[src/rtl/rlbp_serial_rx.sv]
// rlbp_serial_rx: deframes the rlbp_macro serial result stream into DATA_W-bit
// codes, buffers them in a small FIFO and exposes them as a Wishbone slave
// with a level-sensitive data-pending interrupt.
module rlbp_serial_rx #(
    parameter int          DATA_W     = 8,
    parameter int          BIT_CYCLES = 4,
    parameter int          FIFO_DEPTH = 8,
    parameter logic [31:0] BASE_ADDR  = 32'h3000_0100
) (
    input  logic        wb_clk_i,
    input  logic        wb_rst_ni,
    input  logic        serial_i,
    input  logic        wbs_cyc_i,
    input  logic        wbs_stb_i,
    input  logic        wbs_we_i,
    input  logic [31:0] wbs_adr_i,
    input  logic [31:0] wbs_dat_i,
    input  logic [3:0]  wbs_sel_i,
    output logic        wbs_ack_o,
    output logic [31:0] wbs_dat_o,
    output logic        irq_o
);

    localparam int PTR_W = (FIFO_DEPTH > 1) ? $clog2(FIFO_DEPTH) : 1;
    localparam int LVL_W = PTR_W + 1;
    localparam int CNT_W = $clog2(BIT_CYCLES) + 1;
    localparam int BIT_W = $clog2(DATA_W) + 1;

    localparam logic [CNT_W-1:0] HALF_LAST = CNT_W'(BIT_CYCLES / 2 - 1);
    localparam logic [CNT_W-1:0] BIT_LAST  = CNT_W'(BIT_CYCLES - 1);
    localparam logic [BIT_W-1:0] DATA_LAST = BIT_W'(DATA_W - 1);
    localparam logic [LVL_W-1:0] LVL_FULL  = LVL_W'(FIFO_DEPTH);

    typedef enum logic [1:0] {
        S_IDLE,
        S_START,
        S_DATA,
        S_STOP
    } rx_state_e;

    // ------------------------------------------------------------------
    // Registers
    // ------------------------------------------------------------------
    rx_state_e          state_q, state_d;
    logic [CNT_W-1:0]   cnt_q, cnt_d;
    logic [BIT_W-1:0]   bits_q, bits_d;
    logic [DATA_W-1:0]  shreg_q, shreg_d;

    logic [DATA_W-1:0]  mem_q [FIFO_DEPTH];
    logic [PTR_W-1:0]   wptr_q, rptr_q;
    logic [LVL_W-1:0]   lvl_q, lvl_d;

    logic               en_q, irq_en_q, ovf_q, ferr_q;
    logic               ack_q, irq_q;
    logic [31:0]        dat_q;

    // ------------------------------------------------------------------
    // Wishbone decode
    // ------------------------------------------------------------------
    logic        hit, fire, wr_ctrl;
    logic [1:0]  reg_sel;
    logic        empty, full;
    logic        pop, push_ok, ovf_set;
    logic        rx_push, rx_ferr;
    logic [31:0] rdata;

    assign hit     = (wbs_adr_i[31:4] == BASE_ADDR[31:4]);
    // ack_q blocks a second ack in the cycle after one was given
    assign fire    = wbs_cyc_i & wbs_stb_i & hit & ~ack_q;
    assign reg_sel = wbs_adr_i[3:2];
    assign wr_ctrl = fire & wbs_we_i & wbs_sel_i[0] & (reg_sel == 2'd2);

    assign empty   = (lvl_q == '0);
    assign full    = (lvl_q == LVL_FULL);
    // a read of DATA on an empty FIFO returns 0 and leaves pointers alone
    assign pop     = fire & ~wbs_we_i & (reg_sel == 2'd0) & ~empty;
    // when full, a same-cycle pop frees the slot the push lands in
    assign push_ok = rx_push & (~full | pop);
    assign ovf_set = rx_push & full & ~pop;

    logic unused_bits;
    assign unused_bits = ^{wbs_adr_i[1:0], wbs_dat_i[31:8], wbs_dat_i[5:2], wbs_sel_i[3:1]};

    // Receiver next-state: mid-bit sampling with a per-bit cycle counter
    always_comb begin
        state_d = state_q;
        cnt_d   = cnt_q + CNT_W'(1);
        bits_d  = bits_q;
        shreg_d = shreg_q;
        rx_push = 1'b0;
        rx_ferr = 1'b0;
        if (!en_q) begin
            state_d = S_IDLE;
            cnt_d   = '0;
        end else begin
            case (state_q)
                S_IDLE: begin
                    cnt_d  = '0;
                    bits_d = '0;
                    if (!serial_i) state_d = S_START;
                end
                S_START: begin
                    if (cnt_q == HALF_LAST) begin
                        cnt_d   = '0;
                        state_d = serial_i ? S_IDLE : S_DATA;
                    end
                end
                S_DATA: begin
                    if (cnt_q == BIT_LAST) begin
                        cnt_d   = '0;
                        shreg_d = {serial_i, shreg_q[DATA_W-1:1]};
                        bits_d  = bits_q + BIT_W'(1);
                        if (bits_q == DATA_LAST) state_d = S_STOP;
                    end
                end
                S_STOP: begin
                    if (cnt_q == BIT_LAST) begin
                        cnt_d   = '0;
                        state_d = S_IDLE;
                        rx_push = serial_i;
                        rx_ferr = ~serial_i;
                    end
                end
                default: state_d = S_IDLE;
            endcase
        end
    end

    // Receiver state registers
    always_ff @(posedge wb_clk_i or negedge wb_rst_ni) begin
        if (!wb_rst_ni) begin
            state_q <= S_IDLE;
            cnt_q   <= '0;
            bits_q  <= '0;
            shreg_q <= '0;
        end else begin
            state_q <= state_d;
            cnt_q   <= cnt_d;
            bits_q  <= bits_d;
            shreg_q <= shreg_d;
        end
    end

    // FIFO level: net change from accepted push and pop
    always_comb begin
        lvl_d = lvl_q;
        if (push_ok && !pop)      lvl_d = lvl_q + LVL_W'(1);
        else if (!push_ok && pop) lvl_d = lvl_q - LVL_W'(1);
    end

    // FIFO storage; contents need no reset since level gates every read
    always_ff @(posedge wb_clk_i) begin
        if (push_ok) mem_q[wptr_q] <= shreg_q;
    end

    // FIFO pointers and level
    always_ff @(posedge wb_clk_i or negedge wb_rst_ni) begin
        if (!wb_rst_ni) begin
            wptr_q <= '0;
            rptr_q <= '0;
            lvl_q  <= '0;
        end else begin
            if (push_ok) wptr_q <= wptr_q + PTR_W'(1);
            if (pop)     rptr_q <= rptr_q + PTR_W'(1);
            lvl_q <= lvl_d;
        end
    end

    // Read-data mux for the addressed register
    always_comb begin
        rdata = '0;
        case (reg_sel)
            2'd0: if (!empty) rdata = 32'(mem_q[rptr_q]);
            2'd1: begin
                rdata[3:0] = 4'(lvl_q);
                rdata[4]   = empty;
                rdata[5]   = full;
                rdata[6]   = ovf_q;
                rdata[7]   = ferr_q;
            end
            2'd2: begin
                rdata[0] = en_q;
                rdata[1] = irq_en_q;
                rdata[6] = ferr_q;
                rdata[7] = ovf_q;
            end
            default: rdata = '0;
        endcase
    end

    // Control and sticky status; a new error event wins over a clear
    always_ff @(posedge wb_clk_i or negedge wb_rst_ni) begin
        if (!wb_rst_ni) begin
            en_q     <= 1'b0;
            irq_en_q <= 1'b0;
            ovf_q    <= 1'b0;
            ferr_q   <= 1'b0;
        end else begin
            if (wr_ctrl) begin
                en_q     <= wbs_dat_i[0];
                irq_en_q <= wbs_dat_i[1];
            end
            if (ovf_set)                       ovf_q <= 1'b1;
            else if (wr_ctrl && wbs_dat_i[6])  ovf_q <= 1'b0;
            if (rx_ferr)                       ferr_q <= 1'b1;
            else if (wr_ctrl && wbs_dat_i[7])  ferr_q <= 1'b0;
        end
    end

    // Bus response and interrupt; data is zero whenever ack is low
    always_ff @(posedge wb_clk_i or negedge wb_rst_ni) begin
        if (!wb_rst_ni) begin
            ack_q <= 1'b0;
            dat_q <= '0;
            irq_q <= 1'b0;
        end else begin
            ack_q <= fire;
            dat_q <= (fire && !wbs_we_i) ? rdata : 32'h0;
            irq_q <= irq_en_q & ~empty;
        end
    end

    assign wbs_ack_o = ack_q;
    assign wbs_dat_o = dat_q;
    assign irq_o     = irq_q;

endmodule

[config.mk]
export PLATFORM = ihp-sg13g2
export DESIGN_NAME = rlbp_serial_rx
export DESIGN_NICKNAME = d
export VERILOG_FILES = /design/src/rtl/rlbp_serial_rx.sv
export SDC_FILE = /design/constraint.sdc
export NUM_CORES = 1
export LEC_CHECK = 0
export CORE_MARGIN = 20
export CORE_UTILIZATION = 62
export CTS_CLUSTER_SIZE = 6
export DETAILED_ROUTE_END_ITERATION = 16
export DONT_BUFFER_PORTS = 1
export PLACE_DENSITY_LB_ADDON = 0.25
export RECOVER_POWER = 100
export SKIP_CTS_REPAIR_TIMING = 1
export SYNTH_ARGS = -nofsm -noshare
export SYNTH_HDL_FRONTEND = slang
export SYNTH_SLANG_ARGS = --single-unit
[constraint.sdc]
create_clock -name wb_clk_i -period 1.9 [get_ports wb_clk_i]
set_clock_uncertainty 0.15 [all_clocks]
set_input_delay 0.38 -clock wb_clk_i [delete_from_list [all_inputs] [get_ports wb_clk_i]]
set_output_delay 0.38 -clock wb_clk_i [all_outputs]
set_load 0.005 [all_outputs]
After elaboration in Yosys (flattened, before gate mapping). Memories as Yosys holds them, arrays and structs flattened. Cells that the tools add are included.

Register bits after elaboration: 65. Latch bits: 0. Bits in writable memories: 64. ROM bits: 0. Output and inout bits: 34. Memories: 1.

Add/subtract/negate cells: 6. Multipliers: 0. Div/mod/pow operators: 0. Magnitude comparators: 0. Equal/unequal tests: 16. Shift operators: 0. Mux-type cells: 34. Bitwise logic cells: 20. Reductions and logical operators: 19.

Memories: mem_q (words 8, width 8, read ports 1, clocked after memory_dff 0, write ports 1, line 49) `logic [DATA_W-1:0] mem_q [FIFO_DEPTH];`.

Operators by type and width (number): $mux W32 (1); $eq A28 B26 Y1 const B (1); $mux W24 (1); $pmux W4 S2 (2); $ne A3 B3 Y1 const B (5); $mux W2 (7); $and A1 B1 Y1 (13); $mux W1 (12); $mux W4 (3); $pmux W2 S3 (2); $add A3 B1 Y3 const B (3); $mux W3 (3); $pmux W3 S3 (1); $add A4 B1 Y4 const B (2); $mux W8 (1); $pmux W2 S4 (1); $reduce_bool A2 Y1 (4); $eq A2 B2 Y1 const B (3); $not A1 Y1 (6); $reduce_and A3 Y1 (2); $logic_and A1 B1 Y1 (5); $reduce_and A5 Y1 (1); $eq A2 B1 Y1 const B (2); $eq A4 B3 Y1 const B (1); other kinds (10) (13).

Longest topological paths before layout. Gate-level depths: netlist of run 1.

Depth after elaboration: 12. Gate-level depth with buffers: 10. Mapped depth without buffers: 6.

Least setup slack after synthesis of run 1. OpenSTA, ideal clock, no wires.

Path type: input -> register. Start point: input port wbs_adr_i[27]. End point: memory mem_q[7][4]. Library setup time: 128 ps. Data arrival time: 1344 ps. Data required time: 1622 ps. Setup slack: 279 ps. Cell stages on the path: 9. Cells stage by stage: nor4_2 -> and4_2 -> nand3_1 -> inv_2 -> buf_8 -> a22oi_1 -> buf_8 -> buf_16 -> o21ai_1.

Cells in the longest elaborated chain, start to end: 10.

Ends and longest elaborated chain: start: declaration (line 16) `input logic [31:0] wbs_adr_i,`; $eq A28 B26 Y1 (line 67) `assign hit = (wbs_adr_i[31:4] == BASE_ADDR[31:4]);`; $and A1 B1 Y1 (2 in a row) (line 69) `assign fire = wbs_cyc_i & wbs_stb_i & hit & ~ack_q;`; named net fire (line 60) `logic hit, fire, wr_ctrl;`; $and A1 B1 Y1 (3 in a row) (line 76) `assign pop = fire & ~wbs_we_i & (reg_sel == 2'd0) & ~empty;`; $or A1 B1 Y1 (line 78) `assign push_ok = rx_push & (~full | pop);`; $and A1 B1 Y1 (line 78); $mux W1 (line 153) `if (push_ok) mem_q[wptr_q] <= shreg_q;`; $mux W1 (implied by the code) (line 153); end: declaration (line 49).

The timed path passes the listed nets, and every way through them passes these cells.

Final worst setup path of run 1.
Start point: register ack_q, in the netlist wbs_ack_o. End point: memory mem_q[5][3].

Cells in the longest elaborated chain, start to end: 9.

Ends and longest elaborated chain: start: declaration (line 54) `logic ack_q, irq_q;`; start signal: assignment (line 217) `ack_q <= fire;`; $not A1 Y1 (line 69); $and A1 B1 Y1 (line 69); $and A1 B1 Y1 (3 in a row) (line 76); $or A1 B1 Y1 (line 78); $and A1 B1 Y1 (line 78); $mux W1 (line 153); $mux W1 (implied by the code) (line 153).

No other way between the ends.

==> results of run 1 <==
state kept, by name, indices dropped and copies added (netlist names):
signal / flops
state_q: 2
irq_en_q: 1
irq_o: 1
lvl_q: 4
en_q: 1
shreg_q: 8
bits_q: 4
ferr_q: 1
wbs_ack_o: 1
wptr_q: 3
ovf_q: 1
cnt_q: 3
rptr_q: 3
mem_q: 64
wbs_dat_o: 8
stage by stage:
stage | area, um^2 | cells | hold slack [ns] | worst slack, ns
floorplan | 12300 | 816 | 0.118 | 0.279
global placement | 11800 | 789 | 0.136 | 0.179
detailed placement | 11800 | 789 | 0.148 | 0.119
CTS | 12200 | 813 | -0.0664 | 0.201
global route | 12300 | 816 | 0.000572 | 0.0517
finish | 12300 | 816 | -0.000888 | 0.172
placed cells by master (no fill, tap or decap), types with 2 or more instances in the layout:
cell           Yosys  final
nand3_1            9      9
or3_1              3      3
nand4_1            4      4
nor2_1            18     18
nor4_1             9     10
xnor2_1            7      7
dfrbpq_1         105    105
dlygate4sd3_1      0      3
nor2b_1            6      6
and3_1             2      2
and2_1            30     30
buf_1             44     65
inv_1             77     85
mux4_1            16     16
nand2_1           55     55
o21ai_1           96     96
a221oi_1          26     26
nand3b_1           4      4
a21oi_1           59     59
buf_2             31      3
a22oi_1           13     13
or2_1              8      8
nor3_1            14     14
nand2b_1           9      9
and4_1             2      2
nor3_2             4      4
buf_4             14      2
a21o_1            27     27
tielo              1     24
nor4_2             7      6
or4_1              2      2
mux2_1            14     14
tiehi              1     64
buf_8              5     18
final timing paths:
path | startpoint | endpoint | depth (start not counted) | slack (ns)
worst max register to register | wbs_ack_o | mem_q[5][3] | 7 | 0.17
worst min register to register | rptr_q[1] | rptr_q[1] | 1 | 0.16
worst max-delay path | wbs_ack_o | mem_q[5][3] | 7 | 0.17
max in group asynchronous | wb_rst_ni | shreg_q[4] | 1 | 1.03
min in group wb_clk_i | serial_i | ferr_q | 2 | 0.03
worst min-delay path | wb_rst_ni | rptr_q[1] | 0 | -0.0009
critical path: cells and delay by family (launching register included):
| kind | cells | cell delay (ns) |
|---|---|---|
| AND/OR/NAND/NOR | 3 | 0.52 |
| buffers and inverters | 2 | 0.36 |
| AO/OA/AOI/OAI | 2 | 0.36 |
| flip-flops | 1 | 0.20 |
power by group:
part | internal (mW) | switching (mW)
combinational | 0.00955 | 0.0318
clock | 0.647 | 0.557
sequential | 2.78 | 0.000000000282
routing by layer:
| layer | vias to the layer above | part of all wire | track usage |
|---|---|---|---|
| Metal1 | 2659 | - | - |
| Metal2 | 2515 | 0.49 | 0.251 |
| Metal3 | 214 | 0.45 | 0.153 |
| Metal4 | 2 | 0.059 | 0.00350 |
| Metal5 | - | 0.0010 | 0 |
kinds of logic after synthesis:
family / share of synthesized area
AOI/OAI and AO/OA: 0.196
xor gates and xnor gates: 0.00872
buffers and inverters: 0.126
DFF: 0.441
muxes: 0.0741
other: 0.00125
and+or+nand+nor: 0.153
cell type report:
class / count / area (um^2)
clock inverters: 7 / 38.1
fillers: 862 / 5840
clock buffers: 17 / 392
inverters: 78 / 425
multi-input cells: 447 / 5020
flip-flops and latches: 105 / 5140
tie cells: 88 / 639
repair buffers: 74 / 610
==> impl_metrics.ini, run 1 <==
[timing]
final_hold_viol_count = 1
fmax_mhz = 579
setup_viol = 0
tightest_slew_ns = 0.428
holdWs_ns = -0.000888
fanout_violations = 1
slew_violations = 0
slew_headroom = 0.829
final.setup.tns_ns = 0
fin_crit_sh = 0.910
period_minus_slack_ns = 1.73
rsz0062_at_grt = false

[global_routing]
first_global_vias = 5198
grt.total_usage = 0.0988
grt_pass1_wl_um = 35300
antenna_found_initial = 0
grt_max_degree = 42
grt_overflow = 0

[critical_path]
max_stage_delay_ns = 0.25
cp_cell_sequence = nand2b_1 > nor4_1 > nand3_1 > inv_1 > a22oi_1 > buf_1 > o21ai_1
crit_slowest_cell = nor4_1
end_kind = flop
setup.worst_path.class = reg2reg
crit_path_max_fanout = 8
start_kind = flop
critPathArrivalTime_ns = 1.78
crit_required_ns = 1.95

[finish]
area_growth_pct = 5.23
drive_gt1_frac = 0.0441
utilization = 0.677
finalNetCount = 885
diodes = 0

[logic_synthesis]
synth_cell_types = 39
yosysMostFrequentCell = dfrbpq_1
ys_warn_count = 1
synthTopCellsByArea = dfrbpq_1 44%, o21ai_1 7.5%, mux4_1 5.2%
avgSynthCellArea_um2 = 16.0
synth_area_um2 = 11700
synth_ff_type = dfrbpq_1
synth_seq_area_share = 0.441
synthTopCellsByCount = 105 x dfrbpq_1, 96 x o21ai_1, 77 x inv_1, 59 x a21oi_1, 55 x nand2_1
ys_seq_elements = 105
synth.largest_area_cell = dfrbpq_1
synth_top_area_frac = 0.441
synth_cells = 730

[drt]
wl_metal3_um = 10200
drcViolationCount = 0
routed-wl-metal4_um = 1350
drt_iter0_drc = 324
vias_per_cell = 6.61
wl_per_cell_um = 28.1
first_pass_iters = 4
wl_um = 22900
vias = 5390
antenna_left = 0
wl_metal2_um = 11300

[clocking]
root_buffer = buf_4
path_clk_slew_ns = 0.04
tritoncts = done
clock_path_buffers = 2
clock-sinks = 105
clock_latency_ns = 0.34
htree_num_levels = 4
cts_made_buffers = 17

[worst_hold_path]
hold_path_class = in2async

[die]
io_pins = 108
core_area_um2 = 18100
tapCellCount = 0
floorplan.rows = 35
die_h_um = 177
initial_core_util = 0.644
dieArea_um2 = 31400
die_w_um = 177

[place]
portBuffers = 0
gp_congestion = 0.579
dp_hpwl_um = 17600

[pwr]
power_density_nw_per_um2 = 328
power_mw = 4.02
peakVddDrop_mv = 4.50
p_leak_nw = 427

[outcome]
status = finished, violations left
violations = negative hold slack, max-fanout violations

[job]
cap_violations = 0
(Power assumes the default switching activity.)
==> run 2: changes to the inputs <==
Settings changed: CORE_UTILIZATION 62 to 57.
Clock period 1.9 ns to 1.53 ns, I/O delays scaled along.
==> impl_metrics.ini, run 2 (synthesis results as in run 1) <==
[finish]
top_register = mem_q
area_growth_pct = 12.2
final_cell_mix = 103 x dfrbpq_1, 96 x o21ai_1, 84 x inv_1, 64 x tiehi, 57 x a21oi_1
fin_cells = 837
diodes = 0
utilization = 0.656
layout_commonest_cell = dfrbpq_1
largest_reg_flops = 64
finalNetCount = 906
drive_gt1_frac = 0.0884

[clocking]
root_buffer = buf_8
clock_path_buffers = 2
htree_num_levels = 4
cts_made_buffers = 17
clock-sinks = 105
clock_latency_ns = 0.30
tritoncts = done
path_clk_slew_ns = 0.03

[critical_path]
end_kind = flop
timing.reg2reg.setup_slack_ns = 0.05
reg2regPathDepth = 5
worst_path_dominant_cell_family = simple AND/OR/NAND/NOR gates
reg2reg_to = mem_q[1][6]
setup.worst_path.class = reg2reg
critPathArrivalTime_ns = 1.52
max_stage_delay_ns = 0.31
crit_slowest_cell = nor2_1
timing.rr.start = lvl_q[3]
path_depth = 5
crit_path_max_fanout = 8
path_buf_inv = 1
crit_required_ns = 1.56
start_kind = flop
cp_cell_sequence = buf_1 > and2_1 > nor2_1 > a221oi_1 > a21o_1

[timing]
tightest_slew_ns = 0.387
final.setup.tns_ns = 0
fmax_mhz = 673
period_minus_slack_ns = 1.48
fin_crit_sh = 0.971
final_hold_viol_count = 34
slew_headroom = 0.846
setup_viol = 0
holdWs_ns = -0.0316
worst_slack_ns = 0.0451
slew_violations = 0
rsz0062_at_grt = true
fanout_violations = 1

[global_routing]
first_global_vias = 5412
grt_pass1_wl_um = 37500
grt_overflow = 0
grt_max_degree = 42
grt.total_usage = 0.0974
antenna_found_initial = 0

[job]
cap_violations = 0

[place]
dp.cells = 805
gp_congestion = 0.587
dp_slack_ns = -0.0831
portBuffers = 0
dp_hpwl_um = 18100

[die]
die_w_um = 183
floorplan.rows = 37
dieArea_um2 = 33500
die_h_um = 183
core_area_um2 = 19900
io_pins = 108
initial_core_util = 0.584
tapCellCount = 0

[outcome]
violations = negative hold slack, max-fanout violations
status = finished, violations left

[drt]
drcViolationCount = 0
wl_per_cell_um = 29.1
wl_metal2_um = 11800
first_pass_iters = 4
wl_metal3_um = 10900
vias = 5523
antenna_left = 0
wl_um = 24400
vias_per_cell = 6.60
drt_iter0_drc = 397
routed-wl-metal4_um = 1580

[pwr]
p_leak_nw = 519
peakVddDrop_mv = 22.0
power_density_nw_per_um2 = 452

[worst_hold_path]
hold_path_class = in2async
[run 2: cell types whose count changed in the layout (fill, tap and decap cells not counted), sizes merged]
cell         before  now
buf              88  106
dlygate4sd3       3    6
[run 2: final cells by class]
class	count	area (um^2)
fill	938	6870
sequential	105	5150
multi-input combinational	447	5050
timing repair buffer	95	1020
clock buffer	17	749
tie	88	639
inverter	78	426
clock inverter	7	38.1
[run 2: layer usage]
layer   track usage  share of wire
Metal5            0              0
Metal3        0.150           0.45
Metal4      0.00661          0.065
Metal2        0.244           0.49
[run 2: power by group]
part	total [mW]	internal [mW]	switching (mW)
Combinational	0.0572	0.0165	0.0406
Sequential	3.46	3.46	0.000000000379
Clock	2.39	1.58	0.813
[run 2: worst max-delay path by stage]
| stage | start | endpoint | slack (ns) |
|---|---|---|---|
| final | lvl_q[3] | mem_q[1][6] | 0.05 |
| after global placement | wbs_adr_i[24] | mem_q[3][3] | -0.006 |
| after floorplan | wbs_adr_i[24] | mem_q[7][4] | -0.005 |
| after detailed placement | wbs_adr_i[23] | lvl_q[2] | -0.08 |
| after CTS | cnt_q[1] | mem_q[4][0] | -0.04 |
| after global routing | wptr_q[2] | mem_q[5][6] | -0.03 |
[run 2: worst register-to-register path, delay by kind of cell, from the launching register on]
kind / cells / stage delay (ns)
AO/OA/AOI/OAI: 2 / 0.32
buffers and inverters: 1 / 0.19
flip-flops: 1 / 0.19
AND/OR/NAND/NOR: 2 / 0.53
[run 2: metrics by stage]
step                      cell area [um^2]  total power, mW  hold WS [ns]
after floorplan                      12300             3.54         0.118
final                                13100             5.91       -0.0316
after detailed placement             12200             3.52         0.132
after global placement               12200             3.52         0.136
after global routing                 13100             6.02       0.00203
after CTS                            12900             5.90        -0.113
==> run 3: changes to the inputs <==
--- a/config.mk
+++ b/config.mk
@@ -12,5 +12,5 @@
 export DONT_BUFFER_PORTS = 1
 export PLACE_DENSITY_LB_ADDON = 0.25
-export RECOVER_POWER = 100
+export RECOVER_POWER = 50
 export SKIP_CTS_REPAIR_TIMING = 1
 export SYNTH_ARGS = -nofsm -noshare
--- a/constraint.sdc
+++ b/constraint.sdc
@@ -3,3 +3,3 @@
 set_input_delay 0.306 -clock wb_clk_i [delete_from_list [all_inputs] [get_ports wb_clk_i]]
 set_output_delay 0.306 -clock wb_clk_i [all_outputs]
-set_load 0.005 [all_outputs]
+set_load 0.05 [all_outputs]
==> impl_metrics.ini, run 3 (synthesis results as in run 1) <==
[outcome]
status = finished, violations left
violations = max-fanout violations

[worst_hold_path]
hp-start = serial_i
hold_path_class = in2reg
min_path_cells = 2
hold_end = ferr_q

[drt]
first_pass_iters = 5
antenna_left = 0
wl_um = 24500
drcViolationCount = 0
wl_per_cell_um = 28.9
vias = 5558
drt_iter0_drc = 388
vias_per_cell = 6.55

[job]
cap_violations = 0

[timing]
slew_headroom = 0.745
holdWs_ns = 0.0143
period_minus_slack_ns = 1.49
fmax_mhz = 670
setup_viol = 0
final_hold_viol_count = 0
tightest_slew_ns = 0.638
rsz0062_at_grt = true
slew_violations = 0
fanout_violations = 4
fin_crit_sh = 0.976

[die]
die_w_um = 183
dieArea_um2 = 33500
initial_core_util = 0.584
die_h_um = 183
tapCellCount = 0
floorplan.rows = 37
io_pins = 108
core_area_um2 = 19900

[clocking]
clock_latency_ns = 0.30
root_buffer = buf_8
htree_num_levels = 4
tritoncts = done
cts_made_buffers = 17
clock_path_buffers = 2
clock-sinks = 105
path_clk_slew_ns = 0.03

[finish]
largest_reg_flops = 64
area_growth_pct = 13.3
diodes = 0
drive_gt1_frac = 0.0814
layout_commonest_cell = dfrbpq_1
top_register = mem_q
finalNetCount = 917
final_cell_mix = 103 x dfrbpq_1, 96 x o21ai_1, 84 x inv_1, 66 x buf_1, 64 x tiehi
utilization = 0.662

[pwr]
p_leak_nw = 513
p_clk_frac = 0.399
peakVddDrop_mv = 6.22
switching_share = 0.151
seqPwrFrac = 0.580
power_density_nw_per_um2 = 451
internal_power_mw = 5.06
pwr-share-comb = 0.021
switching_power_mw = 0.902

[place]
portBuffers = 0
gp_congestion = 0.589
dp_hpwl_um = 18100

[critical_path]
reg2reg_to = mem_q[3][6]
path_buf_inv = 2
end_kind = flop
reg2regPathDepth = 7
max_stage_delay_ns = 0.20
worst_path_dominant_cell_family = simple AND/OR/NAND/NOR gates
crit_required_ns = 1.54
timing.reg2reg.setup_slack_ns = 0.04
timing.rr.start = state_q[1]
start_kind = flop
critPathArrivalTime_ns = 1.51
setup.worst_path.class = reg2reg
crit_slowest_cell = or2_2
cp_cell_sequence = nand4_1 > or2_2 > nor4_2 > a22oi_1 > buf_1 > buf_8 > o21ai_1
crit_path_max_fanout = 8

[global_routing]
metal3_usage = 0.151
grt.total_usage = 0.0973
grt_overflow = 0
grt_use_metal2 = 0.245
antenna_found_initial = 0
grtUsagemetal4 = 0.00580
first_global_vias = 5311
grt_max_degree = 42
grt.busiest_layer = Metal2
grt_pass1_wl_um = 37400
[run 3: how the worst max path moves through the flow]
stage	startpoint	to	slack [ns]	cells past startpoint
5_1_grt	state_q[1]	mem_q[3][6]	-0.04	7
6_report	state_q[1]	mem_q[3][6]	0.04	7
3_3_place_gp	wbs_adr_i[24]	mem_q[3][0]	-0.03	8
4_1_cts	state_q[0]	mem_q[4][2]	-0.001	6
2_1_floorplan	wbs_adr_i[24]	mem_q[7][4]	-0.005	9
3_5_place_dp	wbs_adr_i[23]	wbs_dat_o[4]	-0.11	7
[run 3: per-stage QoR]
step                      instances  total power, mW  TNS (ns)  instance area, um^2  setup slack, ns
after floorplan                 816             3.59   -0.0946                12300         -0.00497
after global placement          810             3.57    -0.282                12200          -0.0283
after detailed placement        810             3.58     -3.90                12200           -0.109
after CTS                       834             5.95  -0.00103                13000         -0.00103
after global routing            848             6.09    -0.622                13200          -0.0441
final                           848             5.96         0                13200           0.0364
[run 3: per-layer routing]
metal | vias up | part of all wire | wire length (um)
Metal2 | 2578 | 0.49 | 12000
Metal1 | 2739 | - | -
Metal3 | 235 | 0.44 | 10800
Metal5 | - | 0.00065 | 16
Metal4 | 6 | 0.066 | 1610
[run 3: final cells by class]
cell class | count | area (um^2)
multi-input cells | 447 | 5030
repair buffers | 106 | 1170
clock buffers | 17 | 749
inverters | 78 | 426
tie cells | 88 | 639
clock inverters | 7 | 38.1
fillers | 928 | 6730
flip-flops and latches | 105 | 5150
[run 3: power groups by stage]
stage	Sequential [mW]	Combinational, mW	Clock [mW]
2_1_floorplan	3.49	0.102	0
3_3_place_gp	3.49	0.0860	0
3_5_place_dp	3.49	0.0871	0
4_1_cts	3.46	0.0877	2.41
5_1_grt	3.46	0.136	2.50
6_report	3.46	0.126	2.38
